## src/rtl/counter_pkg.sv

```systemverilog
// Shared counter definitions: direction encodings and the load clamp used by
// the datapath's programmable counters.
package counter_pkg;

   localparam logic CNT_UP = 1'b1;
   localparam logic CNT_DN = 1'b0;

   // Out-of-range load values clamp to the top of the count range.
   function automatic logic [32:0] clamp_load(input logic [32:0] val,
                                              input logic [32:0] modulus);
      clamp_load = (val < modulus) ? val : (modulus - 33'd1);
   endfunction

endpackage

```

## src/rtl/updown_mod_counter_next.sv

```systemverilog
// Combinational next-count and wrap-event calculation for updown_mod_counter.
// UPDOWN_MOD_COUNTER_SATURATE_EN selects saturation instead of wrap-around.
module updown_mod_counter_next
   import counter_pkg::*;
#(
   parameter int          WIDTH   = 4,
   parameter longint      MODULUS = 10
) (
   input  logic [WIDTH-1:0] i_count,
   input  logic             i_en,
   input  logic             i_up,
   input  logic             i_sclr,
   input  logic             i_load,
   input  logic [WIDTH-1:0] i_load_val,
   output logic [WIDTH-1:0] o_next,
   output logic             o_wrap
);

   localparam logic [WIDTH:0] MOD_W = (WIDTH+1)'(MODULUS);
   localparam logic [WIDTH:0] MAX_W = MOD_W - 1'b1;

   logic [WIDTH:0] w_cnt_ext;
   logic [WIDTH:0] w_load_ext;
   logic [WIDTH:0] w_next_ext;
   logic           w_wrap;

   assign w_cnt_ext  = {1'b0, i_count};
   assign w_load_ext = (WIDTH+1)'(clamp_load(33'(i_load_val), 33'(MODULUS)));

   always_comb begin
      w_next_ext = w_cnt_ext;
      w_wrap     = 1'b0;
      if (i_sclr) begin
         w_next_ext = '0;
      end else if (i_load) begin
         w_next_ext = w_load_ext;
      end else if (i_en) begin
         if (i_up == CNT_UP) begin
            if (w_cnt_ext == MAX_W) begin
`ifdef UPDOWN_MOD_COUNTER_SATURATE_EN
               w_next_ext = MAX_W;
`else
               w_next_ext = '0;
               w_wrap     = 1'b1;
`endif
            end else begin
               w_next_ext = w_cnt_ext + 1'b1;
            end
         end else begin
            if (w_cnt_ext == '0) begin
`ifdef UPDOWN_MOD_COUNTER_SATURATE_EN
               w_next_ext = '0;
`else
               w_next_ext = MAX_W;
               w_wrap     = 1'b1;
`endif
            end else begin
               w_next_ext = w_cnt_ext - 1'b1;
            end
         end
      end
   end

   assign o_next = WIDTH'(w_next_ext);
   assign o_wrap = w_wrap;

endmodule

```

## src/rtl/updown_mod_counter.sv

```systemverilog
// Up/down modulo-N counter: count register, wrap pulse flop and tc decode.
// Define UPDOWN_MOD_COUNTER_SATURATE_EN for saturating instead of wrapping.
module updown_mod_counter
   import counter_pkg::*;
#(
   parameter int          WIDTH   = 4,
   parameter longint      MODULUS = 10
) (
   input  logic             clk,
   input  logic             reset,
   input  logic             en,
   input  logic             up,
   input  logic             sclr,
   input  logic             load,
   input  logic [WIDTH-1:0] load_val,
   output logic [WIDTH-1:0] count,
   output logic             tc,
   output logic             wrap
);

   localparam logic [WIDTH:0] MAX_W = (WIDTH+1)'(MODULUS) - 1'b1;

   logic [WIDTH-1:0] r_count;
   logic             r_wrap;
   logic [WIDTH-1:0] w_next;
   logic             w_wrap;

   updown_mod_counter_next #(
      .WIDTH   (WIDTH),
      .MODULUS (MODULUS)
   ) u_next (
      .i_count    (r_count),
      .i_en       (en),
      .i_up       (up),
      .i_sclr     (sclr),
      .i_load     (load),
      .i_load_val (load_val),
      .o_next     (w_next),
      .o_wrap     (w_wrap)
   );

   always_ff @(posedge clk or negedge reset) begin
      if (!reset) begin
         r_count <= '0;
         r_wrap  <= 1'b0;
      end else begin
         r_count <= w_next;
         r_wrap  <= w_wrap;
      end
   end

   // Terminal count looks at the live direction, not the enable.
   assign tc    = ((up == CNT_UP) && ({1'b0, r_count} == MAX_W)) ||
                  ((up == CNT_DN) && (r_count == '0));
   assign count = r_count;
   assign wrap  = r_wrap;

endmodule

```

## config.mk

```make
export PLATFORM = ihp-sg13g2
export DESIGN_NAME = updown_mod_counter
export DESIGN_NICKNAME = d
export VERILOG_FILES = /design/src/rtl/counter_pkg.sv /design/src/rtl/updown_mod_counter_next.sv /design/src/rtl/updown_mod_counter.sv
export SDC_FILE = /design/constraint.sdc
export NUM_CORES = 1
export LEC_CHECK = 0
export ABC_AREA = 1
export BUFFER_PORTS_ARGS = -buffer_cell sg13g2_buf_2
export CORE_AREA = 24 24 87 90
export DETAILED_ROUTE_END_ITERATION = 16
export DIE_AREA = 0 0 111 114
export PLACE_DENSITY = 0.42
export SLEW_MARGIN = 20
export SYNTH_ARGS = -nofsm -noshare
export SYNTH_HDL_FRONTEND = slang
export SYNTH_HIERARCHICAL = 1
export SYNTH_SLANG_ARGS = --single-unit
```

## constraint.sdc

```tcl
create_clock -name clk -period 2.3 [get_ports clk]
set_clock_uncertainty 0.2 [all_clocks]
set_input_delay 0.69 -clock clk [delete_from_list [all_inputs] [get_ports clk]]
set_output_delay 0.69 -clock clk [all_outputs]
set_load 0.1 [all_outputs]
```

==> results of run 1 <==
-- worst max path at each step --
stage / from / to / depth (start not counted)
final: up / tc / 4
after global routing: up / tc / 4
after CTS: up / tc / 4
after detailed placement: up / tc / 4
after global placement: up / tc / 4
after floorplan: up / tc / 2
-- logic make-up (layout without fill, tap and decap cells) --
| group | count (synthesis) | count (layout) |
|---|---|---|
| buffers and inverters | 9 | 28 |
| AO/OA/AOI/OAI | 16 | 16 |
| flip-flops | 5 | 5 |
| AND/OR/NAND/NOR | 30 | 30 |
| XOR/XNOR | 2 | 2 |
-- metal layers --
layer	vias to the layer above	global-route usage, %	share of wire, %
Metal1	244	-	-
Metal2	209	5.168	48
Metal3	0	3.893	52
Metal4	0	0	0
Metal5	-	0	0
-- metrics by stage --
step / util (%) / hold slack, ps / worst slack [ps] / instances
detailed placement: 23.47 / 229.6 / 236.0 / 77
global placement: 23.47 / 226.9 / 254.6 / 77
finish: 24.33 / 243.1 / 232.8 / 81
floorplan: - / 441.5 / 250.8 / 62
CTS: 24.33 / 239.9 / 234.1 / 81
global route: 24.33 / 277.1 / 219.1 / 81
-- sequential cells by signal (all words and copies together), names as in the netlist --
name / cells
wrap: 1
count: 4
-- cell type report --
cell class	count	area (µm²)	share of cell area, %
clock buffers	3	27.22	2.941
clock inverters	1	5.443	0.5882
inverters	9	54.43	5.882
multi-input cells	48	457.2	49.41
flip-flops and latches	5	244.9	26.47
repair buffers	15	136.1	14.71
-- power by group through the flow --
stage	clock [mW]	combinational, mW	sequential (mW)
2_1_floorplan	0	0.0348	0.149
5_1_grt	0.0525	0.0786	0.132
6_report	0.0482	0.0722	0.131
4_1_cts	0.0494	0.0726	0.131
3_3_place_gp	0	0.0724	0.132
3_5_place_dp	0	0.0723	0.132
-- layout by cell type (no fill, tap or decap), drive strengths merged --
cell type,n
a21oi,10
buf,18
dfrbpq,5
a221oi,1
o21ai,5
xnor2,2
nor3,1
nor2b,3
nand2,12
nand3,4
nand2b,1
inv,10
or2,1
nor2,7
nand3b,1
-- worst register-to-register path, stage by stage, from the launching register on --
cell             delay (ps)
sg13g2_dfrbpq_1         290
sg13g2_nor2_2           120
sg13g2_nor2b_1          110
sg13g2_nor2b_1          120
sg13g2_nor2_1            40
sg13g2_o21ai_1           40
sg13g2_a21oi_1           70
==> results.toml, run 1 <==
[sta]
period_share_pct = 89.88
timing.final.max_slew_violations = 0
finalHoldViolations = 0
maxSlewHeadroom_pct = 91.14
grt_setup_unrepaired = "false"
setup_tns_ps = 0
fanout_violations = 0
report.final.setup_viol = 0
period_needed_ps = 2067
achievable-frequency_mhz = 483.7
worst-slew-pin-transition_ps = 222.1

[synthesis]
simple_gate_share_of_the_synthesized_area_pct = 34.78
ys_types = 18
synth_compound_gate_area_share_pct = 21.50
register_area_share_after_synthesis_pct = 32.61
count_of_mapped_cells_out_of_synthesis = 62
yosys-top-cells-count = "sg13g2_nand2_1, sg13g2_a21oi_1, sg13g2_inv_1"
post-synth-top-area-fraction_pct = 32.61
syn_avg_cell_area_um2 = 12.12
synth-seq-cells = 5
mappedNetlistArea_um2 = 751.2
synthXorXnorAreaFrac_pct = 3.865
synth_largest_area_cell = "sg13g2_dfrbpq_1"
synth_ff_type = "sg13g2_dfrbpq_1"
post_synth_main_area_contributors = "sg13g2_dfrbpq_1, sg13g2_nand2_1, sg13g2_a21oi_1"
count_leader_synth = "sg13g2_nand2_1"
muxShareOfSynthArea_pct = 0
yosysWarnings = 4
synth_fp_nets = 72
synth_comb_area_leader = "simple AND/OR/NAND/NOR gates"

[layout]
layout-drive-gt1-share_pct = 33.33
final.fill_count = 285
finalInstanceArea_um2 = 925.3
antenna_cells_inserted = 0
layout-area-overhead-vs-synth_pct = 23.19
fin_nets = 92

[drt]
detail-route-antenna-nets = 0
routed-wl-metal3_um = 962
drc = 0
detail_route.wirelength_um = 1863
detail_route.vias_per_cell = 5.593
detailedRoute.firstPassIterationCount = 4
total_length_of_routed_metal4_wires_um = 0
num_vias = 453
wl_per_cell_um = 23.00
initialDrtViolationCount = 5
drt-metal2-wl_um = 900

[worst_setup_path]
cp.buffers_inverters = 2
cp_max_fo = 3
worst_r2r_path_depth = 6
critical_path.endpoint_type = "output pin"
rr_startpoint = "count[0]"
cpMostUsedCell = "sg13g2_buf_2"
critical_path.slowest_cell = "sg13g2_buf_2"
reg2reg_setup_slack_ps = 1190
rr_endpoint = "count[1]"
critical_path.cell_chain = "buf_2 -> nand3_1 -> a21oi_2 -> buf_2"
cp_top_family = "buffers and inverters"
worst_ep_required_time_ps = 1410
critical-path-max-stage-delay_ps = 220
critPathKind = "primary input to output pin"
timing.critical_path.from_type = "primary input"
worst-endpoint-arrival_ps = 1180

[pwr]
share_seq_of_total_power_pct = 52.2
p_leak_nw = 180.7
switchingPower_uw = 78.87
netSwitchingFraction_pct = 31.32
cell_internal_pwr_uw = 172.7
clock_power_share_pct = 19.2
p_comb_share_pct = 28.7
vdd_drop_max_mv = 0.2262
post-layout-total-power_uw = 251.8
power_per_cell_area_mw_per_mm2 = 272.1

[global_routing]
largest_net_degree_at_the_start_of_global_routing = 9
number_of_antenna_violations_at_the_first_check_in_global_routing = 0
wire_length_of_the_first_global_routing_pass_um = 2894
grt_pass1_vias = 442
gr-usage-all-layers_pct = 2.227
gr-total-overflow = 0

[worst_hold_path]
holdPathStages = 2
min-delay-path-class = "flip-flop to flip-flop"
hold_path_startpoint = "count[1]"
sink_of_the_worst_hold_path = "count[1]"

[floorplanning]
ioPinCount = 16
die_h_um = 114
std_cell_rows = 16
floorplan.core_area_mm2 = 0.003803
tapCellCount = 0
die_area_mm2 = 0.01265
effective_utilization_at_floorplan_pct = 19.75
floorplan.die.width_um = 111

[clocking]
clock_sinks = 5
insertion_delay_ps = 140
clock_tree_from_tritoncts = "built"
cts_setup_buffers = 0
clkSlewWorstSetupHoldPaths_ps = 40
number_of_hold_buffers_added_after_cts = 0
cts_root_buf = "sg13g2_buf_2"
post_cts.resized_instances = 0
ctsHtreeMaxLevel = 1
cts-buffers-inserted = 3
clock_tree.buffer_depth = 2

[placed_design]
io_buffer_count = 15
detailedPlacementHpwl_um = 1530
globalplace.congestion = 0.5126
dpl_cell_area_um2 = 892.7

[run_status]
status = "completed"

[run]
drv.max_cap_violation_count = 0
Power figures use the tool's default switching activity.
==> run 2, diff against run 1 <==
--- a/config.mk
+++ b/config.mk
@@ -8,8 +8,10 @@
 export ABC_AREA = 1
 export BUFFER_PORTS_ARGS = -buffer_cell sg13g2_buf_2
 export CORE_AREA = 24 24 87 90
+export CTS_BUF_LIST = sg13g2_buf_2
 export DETAILED_ROUTE_END_ITERATION = 16
 export DIE_AREA = 0 0 111 114
+export GPL_TIMING_DRIVEN = 0
 export PLACE_DENSITY = 0.42
 export SLEW_MARGIN = 20
 export SYNTH_ARGS = -nofsm -noshare
==> results.toml, run 2 (synthesis results as in run 1) <==
[run_status]
status = "completed"

[worst_setup_path]
worst_ep_required_time_ps = 1410
critical_path.endpoint_type = "output pin"
timing.critical_path.from_type = "primary input"
worst-endpoint-arrival_ps = 1160
critPathKind = "primary input to output pin"
critical_path.cell_chain = "buf_2 -> nand3_1 -> a21oi_2 -> buf_2"
cpMostUsedCell = "sg13g2_buf_2"
cp_max_fo = 3
critical_path.slowest_cell = "sg13g2_buf_2"
critical-path-max-stage-delay_ps = 220

[sta]
grt_setup_unrepaired = "false"
worst-slew-pin-transition_ps = 221.0
achievable-frequency_mhz = 488.2
period_share_pct = 89.07
fanout_violations = 0
setup_tns_ps = 0
period_needed_ps = 2049
maxSlewHeadroom_pct = 91.19
report.final.setup_viol = 0
timing.final.max_slew_violations = 0
finalHoldViolations = 0
setup_ws_ps = 251.5

[floorplanning]
floorplan.core_area_mm2 = 0.003803
effective_utilization_at_floorplan_pct = 19.75
ioPinCount = 16
die_h_um = 114
floorplan.die.width_um = 111
std_cell_rows = 16
die_area_mm2 = 0.01265
tapCellCount = 0

[global_routing]
wire_length_of_the_first_global_routing_pass_um = 2844
grt_use_metal4_pct = 0
global_route_layer_with_the_greatest_usage = "Metal2"
grt_util_metal2_pct = 5.091
largest_net_degree_at_the_start_of_global_routing = 9
grt.metal3_usage_pct = 3.808
gr-total-overflow = 0
gr-usage-all-layers_pct = 2.186
number_of_antenna_violations_at_the_first_check_in_global_routing = 0
grt_pass1_vias = 459

[layout]
layout-drive-gt1-share_pct = 33.33
final_core_util_pct = 24.33
final_non_filler_cells = 81
mostFrequentLayoutCells = "sg13g2_buf_2, sg13g2_nand2_1, sg13g2_inv_1"
finalInstanceArea_um2 = 925.3
antenna_cells_inserted = 0
final_common_cell = "sg13g2_buf_2"
fin_nets = 92
layout-area-overhead-vs-synth_pct = 23.19
largest_register_ff_count = 4

[drt]
detail_route.vias_per_cell = 5.432
initialDrtViolationCount = 38
drc = 0
total_length_of_routed_metal4_wires_um = 45
detail-route-antenna-nets = 0
detailedRoute.firstPassIterationCount = 4
drt-metal2-wl_um = 814
wl_per_cell_um = 22.43
detail_route.wirelength_um = 1817
num_vias = 440
routed-wl-metal3_um = 956

[placed_design]
dpl_cell_area_um2 = 892.7
globalplace.congestion = 0.5108
io_buffer_count = 15
dp_worst_setup_slack_ps = 244.7
detailedPlacementHpwl_um = 1490
dp_cells = 77

[clocking]
clock_tree_from_tritoncts = "built"
cts_root_buf = "sg13g2_buf_2"
insertion_delay_ps = 140
clock_tree.buffer_depth = 2
clock_sinks = 5
post_cts.resized_instances = 0
cts_setup_buffers = 0
ctsHtreeMaxLevel = 1
cts-buffers-inserted = 3
number_of_hold_buffers_added_after_cts = 0
clkSlewWorstSetupHoldPaths_ps = 30

[worst_hold_path]
min-delay-path-class = "flip-flop to flip-flop"

[pwr]
p_leak_nw = 181.1
power_per_cell_area_mw_per_mm2 = 271.1
vdd_drop_max_mv = 0.2375

[run]
drv.max_cap_violation_count = 0
==> run 2: cell counts in the layout (fill, tap and decap cells not counted) <==
No cell type changed its count.
==> run 2: power by group <==
part	switching, mW	total [mW]	internal, mW
Clock	0.0210	0.0480	0.0268
Combinational	0.0497	0.0716	0.0219
Sequential	0.00722	0.131	0.124
Total	0.0779	0.251	0.173
==> run 2: critical path, delay by kind of cell <==
| family | cells | cell delay (ps) |
|---|---|---|
| simple gates | 1 | 90 |
| compound gates | 1 | 90 |
| buf+inv | 2 | 290 |
==> run 2: layout make-up <==
cell class | instances | area [µm²]
inverter | 9 | 54.43
sequential | 5 | 244.9
clock buffer | 3 | 27.22
fill | 283 | 2878
multi-input combinational | 48 | 457.2
timing repair buffer | 15 | 136.1
clock inverter | 1 | 5.443
==> run 2: stage by stage <==
stage               total power, mW  hold WS [ps]
CTS                          0.2529         240.7
global placement             0.2047         241.5
finish                       0.2508         233.2
detailed placement           0.2048         227.0
global route                 0.2627         268.0
floorplan                    0.1842         441.5
==> run 2: metal layers <==
layer   vias to the layer above  share of wire (%)
Metal4                        0                2.5
Metal3                        7                 53
Metal1                      243                  -
Metal2                      190                 45
Metal5                        -                  0
==> run 2: worst paths after layout <==
| path | start | endpoint | slack (ps) | depth (start not counted) |
|---|---|---|---|---|
| worst max register to register | count[0] | count[1] | 1190 | 6 |
| worst min register to register | count[1] | count[1] | 230 | 2 |
| worst max-delay path | up | tc | 250 | 4 |
| min in group asynchronous | reset | count[2] | 550 | 1 |
| worst min-delay path | count[1] | count[1] | 230 | 2 |
| max in group asynchronous | reset | wrap | 1330 | 1 |
==> run 3, diff against run 2 <==
==> constraint.sdc (replaced) <==
create_clock -name clk -period 2.58 [get_ports clk]
set_clock_uncertainty 0.2 [all_clocks]
set_input_delay 0.774 -clock clk [delete_from_list [all_inputs] [get_ports clk]]
set_output_delay 0.774 -clock clk [all_outputs]
set_load 0.1 [all_outputs]
==> results.toml, run 3 (synthesis results as in run 1) <==
[clocking]
number_of_hold_buffers_added_after_cts = 0
clock_tree_from_tritoncts = "built"
insertion_delay_ps = 140
cts-buffers-inserted = 3
ctsHtreeMaxLevel = 1
clock_tree.buffer_depth = 2
post_cts.resized_instances = 0
cts_setup_buffers = 0
clock_sinks = 5
clkSlewWorstSetupHoldPaths_ps = 30
cts_root_buf = "sg13g2_buf_2"

[drt]
routed-wl-metal3_um = 947
detail-route-antenna-nets = 0
initialDrtViolationCount = 15
detail_route.wirelength_um = 1793
drt-metal2-wl_um = 845
drc = 0
wl_per_cell_um = 22.14
total_length_of_routed_metal4_wires_um = 0
detailedRoute.firstPassIterationCount = 2
num_vias = 436
detail_route.vias_per_cell = 5.383

[sta]
setup_tns_ps = 0
period_needed_ps = 2211
achievable-frequency_mhz = 452.2
fanout_violations = 0
maxSlewHeadroom_pct = 91.21
setup_ws_ps = 368.7
fin_worst_hold_slack_ps = 233.8
report.final.setup_viol = 0
period_share_pct = 85.71
grt_setup_unrepaired = "false"
timing.final.max_slew_violations = 0
finalHoldViolations = 0
worst-slew-pin-transition_ps = 220.4

[global_routing]
grt_util_metal2_pct = 4.821
wire_length_of_the_first_global_routing_pass_um = 2822
gr-usage-all-layers_pct = 2.136
global_route_layer_with_the_greatest_usage = "Metal2"
number_of_antenna_violations_at_the_first_check_in_global_routing = 0
largest_net_degree_at_the_start_of_global_routing = 9
grt.metal3_usage_pct = 3.836
gr-total-overflow = 0
grt_use_metal4_pct = 0
grt_pass1_vias = 470

[worst_setup_path]
worst-endpoint-arrival_ps = 1240
critical-path-max-stage-delay_ps = 220
worst_ep_required_time_ps = 1610
timing.critical_path.from_type = "primary input"
critical_path.slowest_cell = "sg13g2_buf_2"
cp_max_fo = 3
cpMostUsedCell = "sg13g2_buf_2"
critical_path.cell_chain = "buf_2 -> nand3_1 -> a21oi_1 -> buf_2"
critPathKind = "primary input to output pin"
critical_path.endpoint_type = "output pin"

[placed_design]
detailedPlacementHpwl_um = 1509
io_buffer_count = 15
globalplace.congestion = 0.5118
dpl_cell_area_um2 = 887.2
dp_worst_setup_slack_ps = 362.1

[layout]
largest_register_ff_count = 4
mostFrequentLayoutCells = "sg13g2_buf_2, sg13g2_nand2_1, sg13g2_inv_1"
final.fill_count = 281
finalInstanceArea_um2 = 919.9
layout-drive-gt1-share_pct = 32.10
final_common_cell = "sg13g2_buf_2"
antenna_cells_inserted = 0
fin_nets = 92
final_core_util_pct = 24.19
layout-area-overhead-vs-synth_pct = 22.46

[pwr]
vdd_drop_max_mv = 0.3365
clock_power_share_pct = 19.1
netSwitchingFraction_pct = 30.98
p_leak_nw = 182.1
switchingPower_uw = 69.12
cell_internal_pwr_uw = 153.8
p_comb_share_pct = 28.5
share_seq_of_total_power_pct = 52.4
power_per_cell_area_mw_per_mm2 = 242.5

[floorplanning]
std_cell_rows = 16
die_area_mm2 = 0.01265
floorplan.die.width_um = 111
effective_utilization_at_floorplan_pct = 19.75
ioPinCount = 16
floorplan.core_area_mm2 = 0.003803
die_h_um = 114
tapCellCount = 0

[run_status]
status = "completed"

[run]
drv.max_cap_violation_count = 0

[worst_hold_path]
min-delay-path-class = "flip-flop to flip-flop"
[run 3: worst paths after layout]
| kind | from | endpoint | slack (ps) | cells past startpoint |
|---|---|---|---|---|
| worst min register to register | count[1] | count[1] | 230 | 2 |
| worst max-delay path | up | tc | 370 | 4 |
| worst max register to register | count[0] | count[1] | 1460 | 6 |
| worst min-delay path | count[1] | count[1] | 230 | 2 |
| min in group asynchronous | reset | count[3] | 640 | 1 |
| max in group asynchronous | reset | count[2] | 1520 | 1 |
[run 3: metal layers]
layer / share of wire [%] / vias up
Metal1: - / 244
Metal2: 47 / 192
Metal3: 53 / 0
Metal4: 0 / 0
Metal5: 0 / -
[run 3: power by group through the flow]
stage | clock (mW) | sequential, mW | combinational [mW]
2_1_floorplan | 0 | 0.133 | 0.0304
3_3_place_gp | 0 | 0.118 | 0.0640
3_5_place_dp | 0 | 0.118 | 0.0638
4_1_cts | 0.0441 | 0.117 | 0.0639
5_1_grt | 0.0467 | 0.118 | 0.0696
6_report | 0.0426 | 0.117 | 0.0637
[run 3: worst max-delay path: cells and delay by family]
kind / cells / cell delay, ps
compound gates: 1 / 100
simple gates: 1 / 70
buf+inv: 2 / 290
[run 3: area by class of cell]
class	count	area (µm²)	area share, %
clock inverters	1	5.443	0.5917
inverters	9	54.43	5.917
multi-input cells	48	451.8	49.11
flip-flops and latches	5	244.9	26.63
repair buffers	15	136.1	14.79
clock buffers	3	27.22	2.959
[run 3: metrics by stage]
step,std cells,power [mW]
floorplan,62,0.1637
global placement,77,0.1821
detailed placement,77,0.1817
CTS,81,0.2249
global route,81,0.2340
finish,81,0.2231
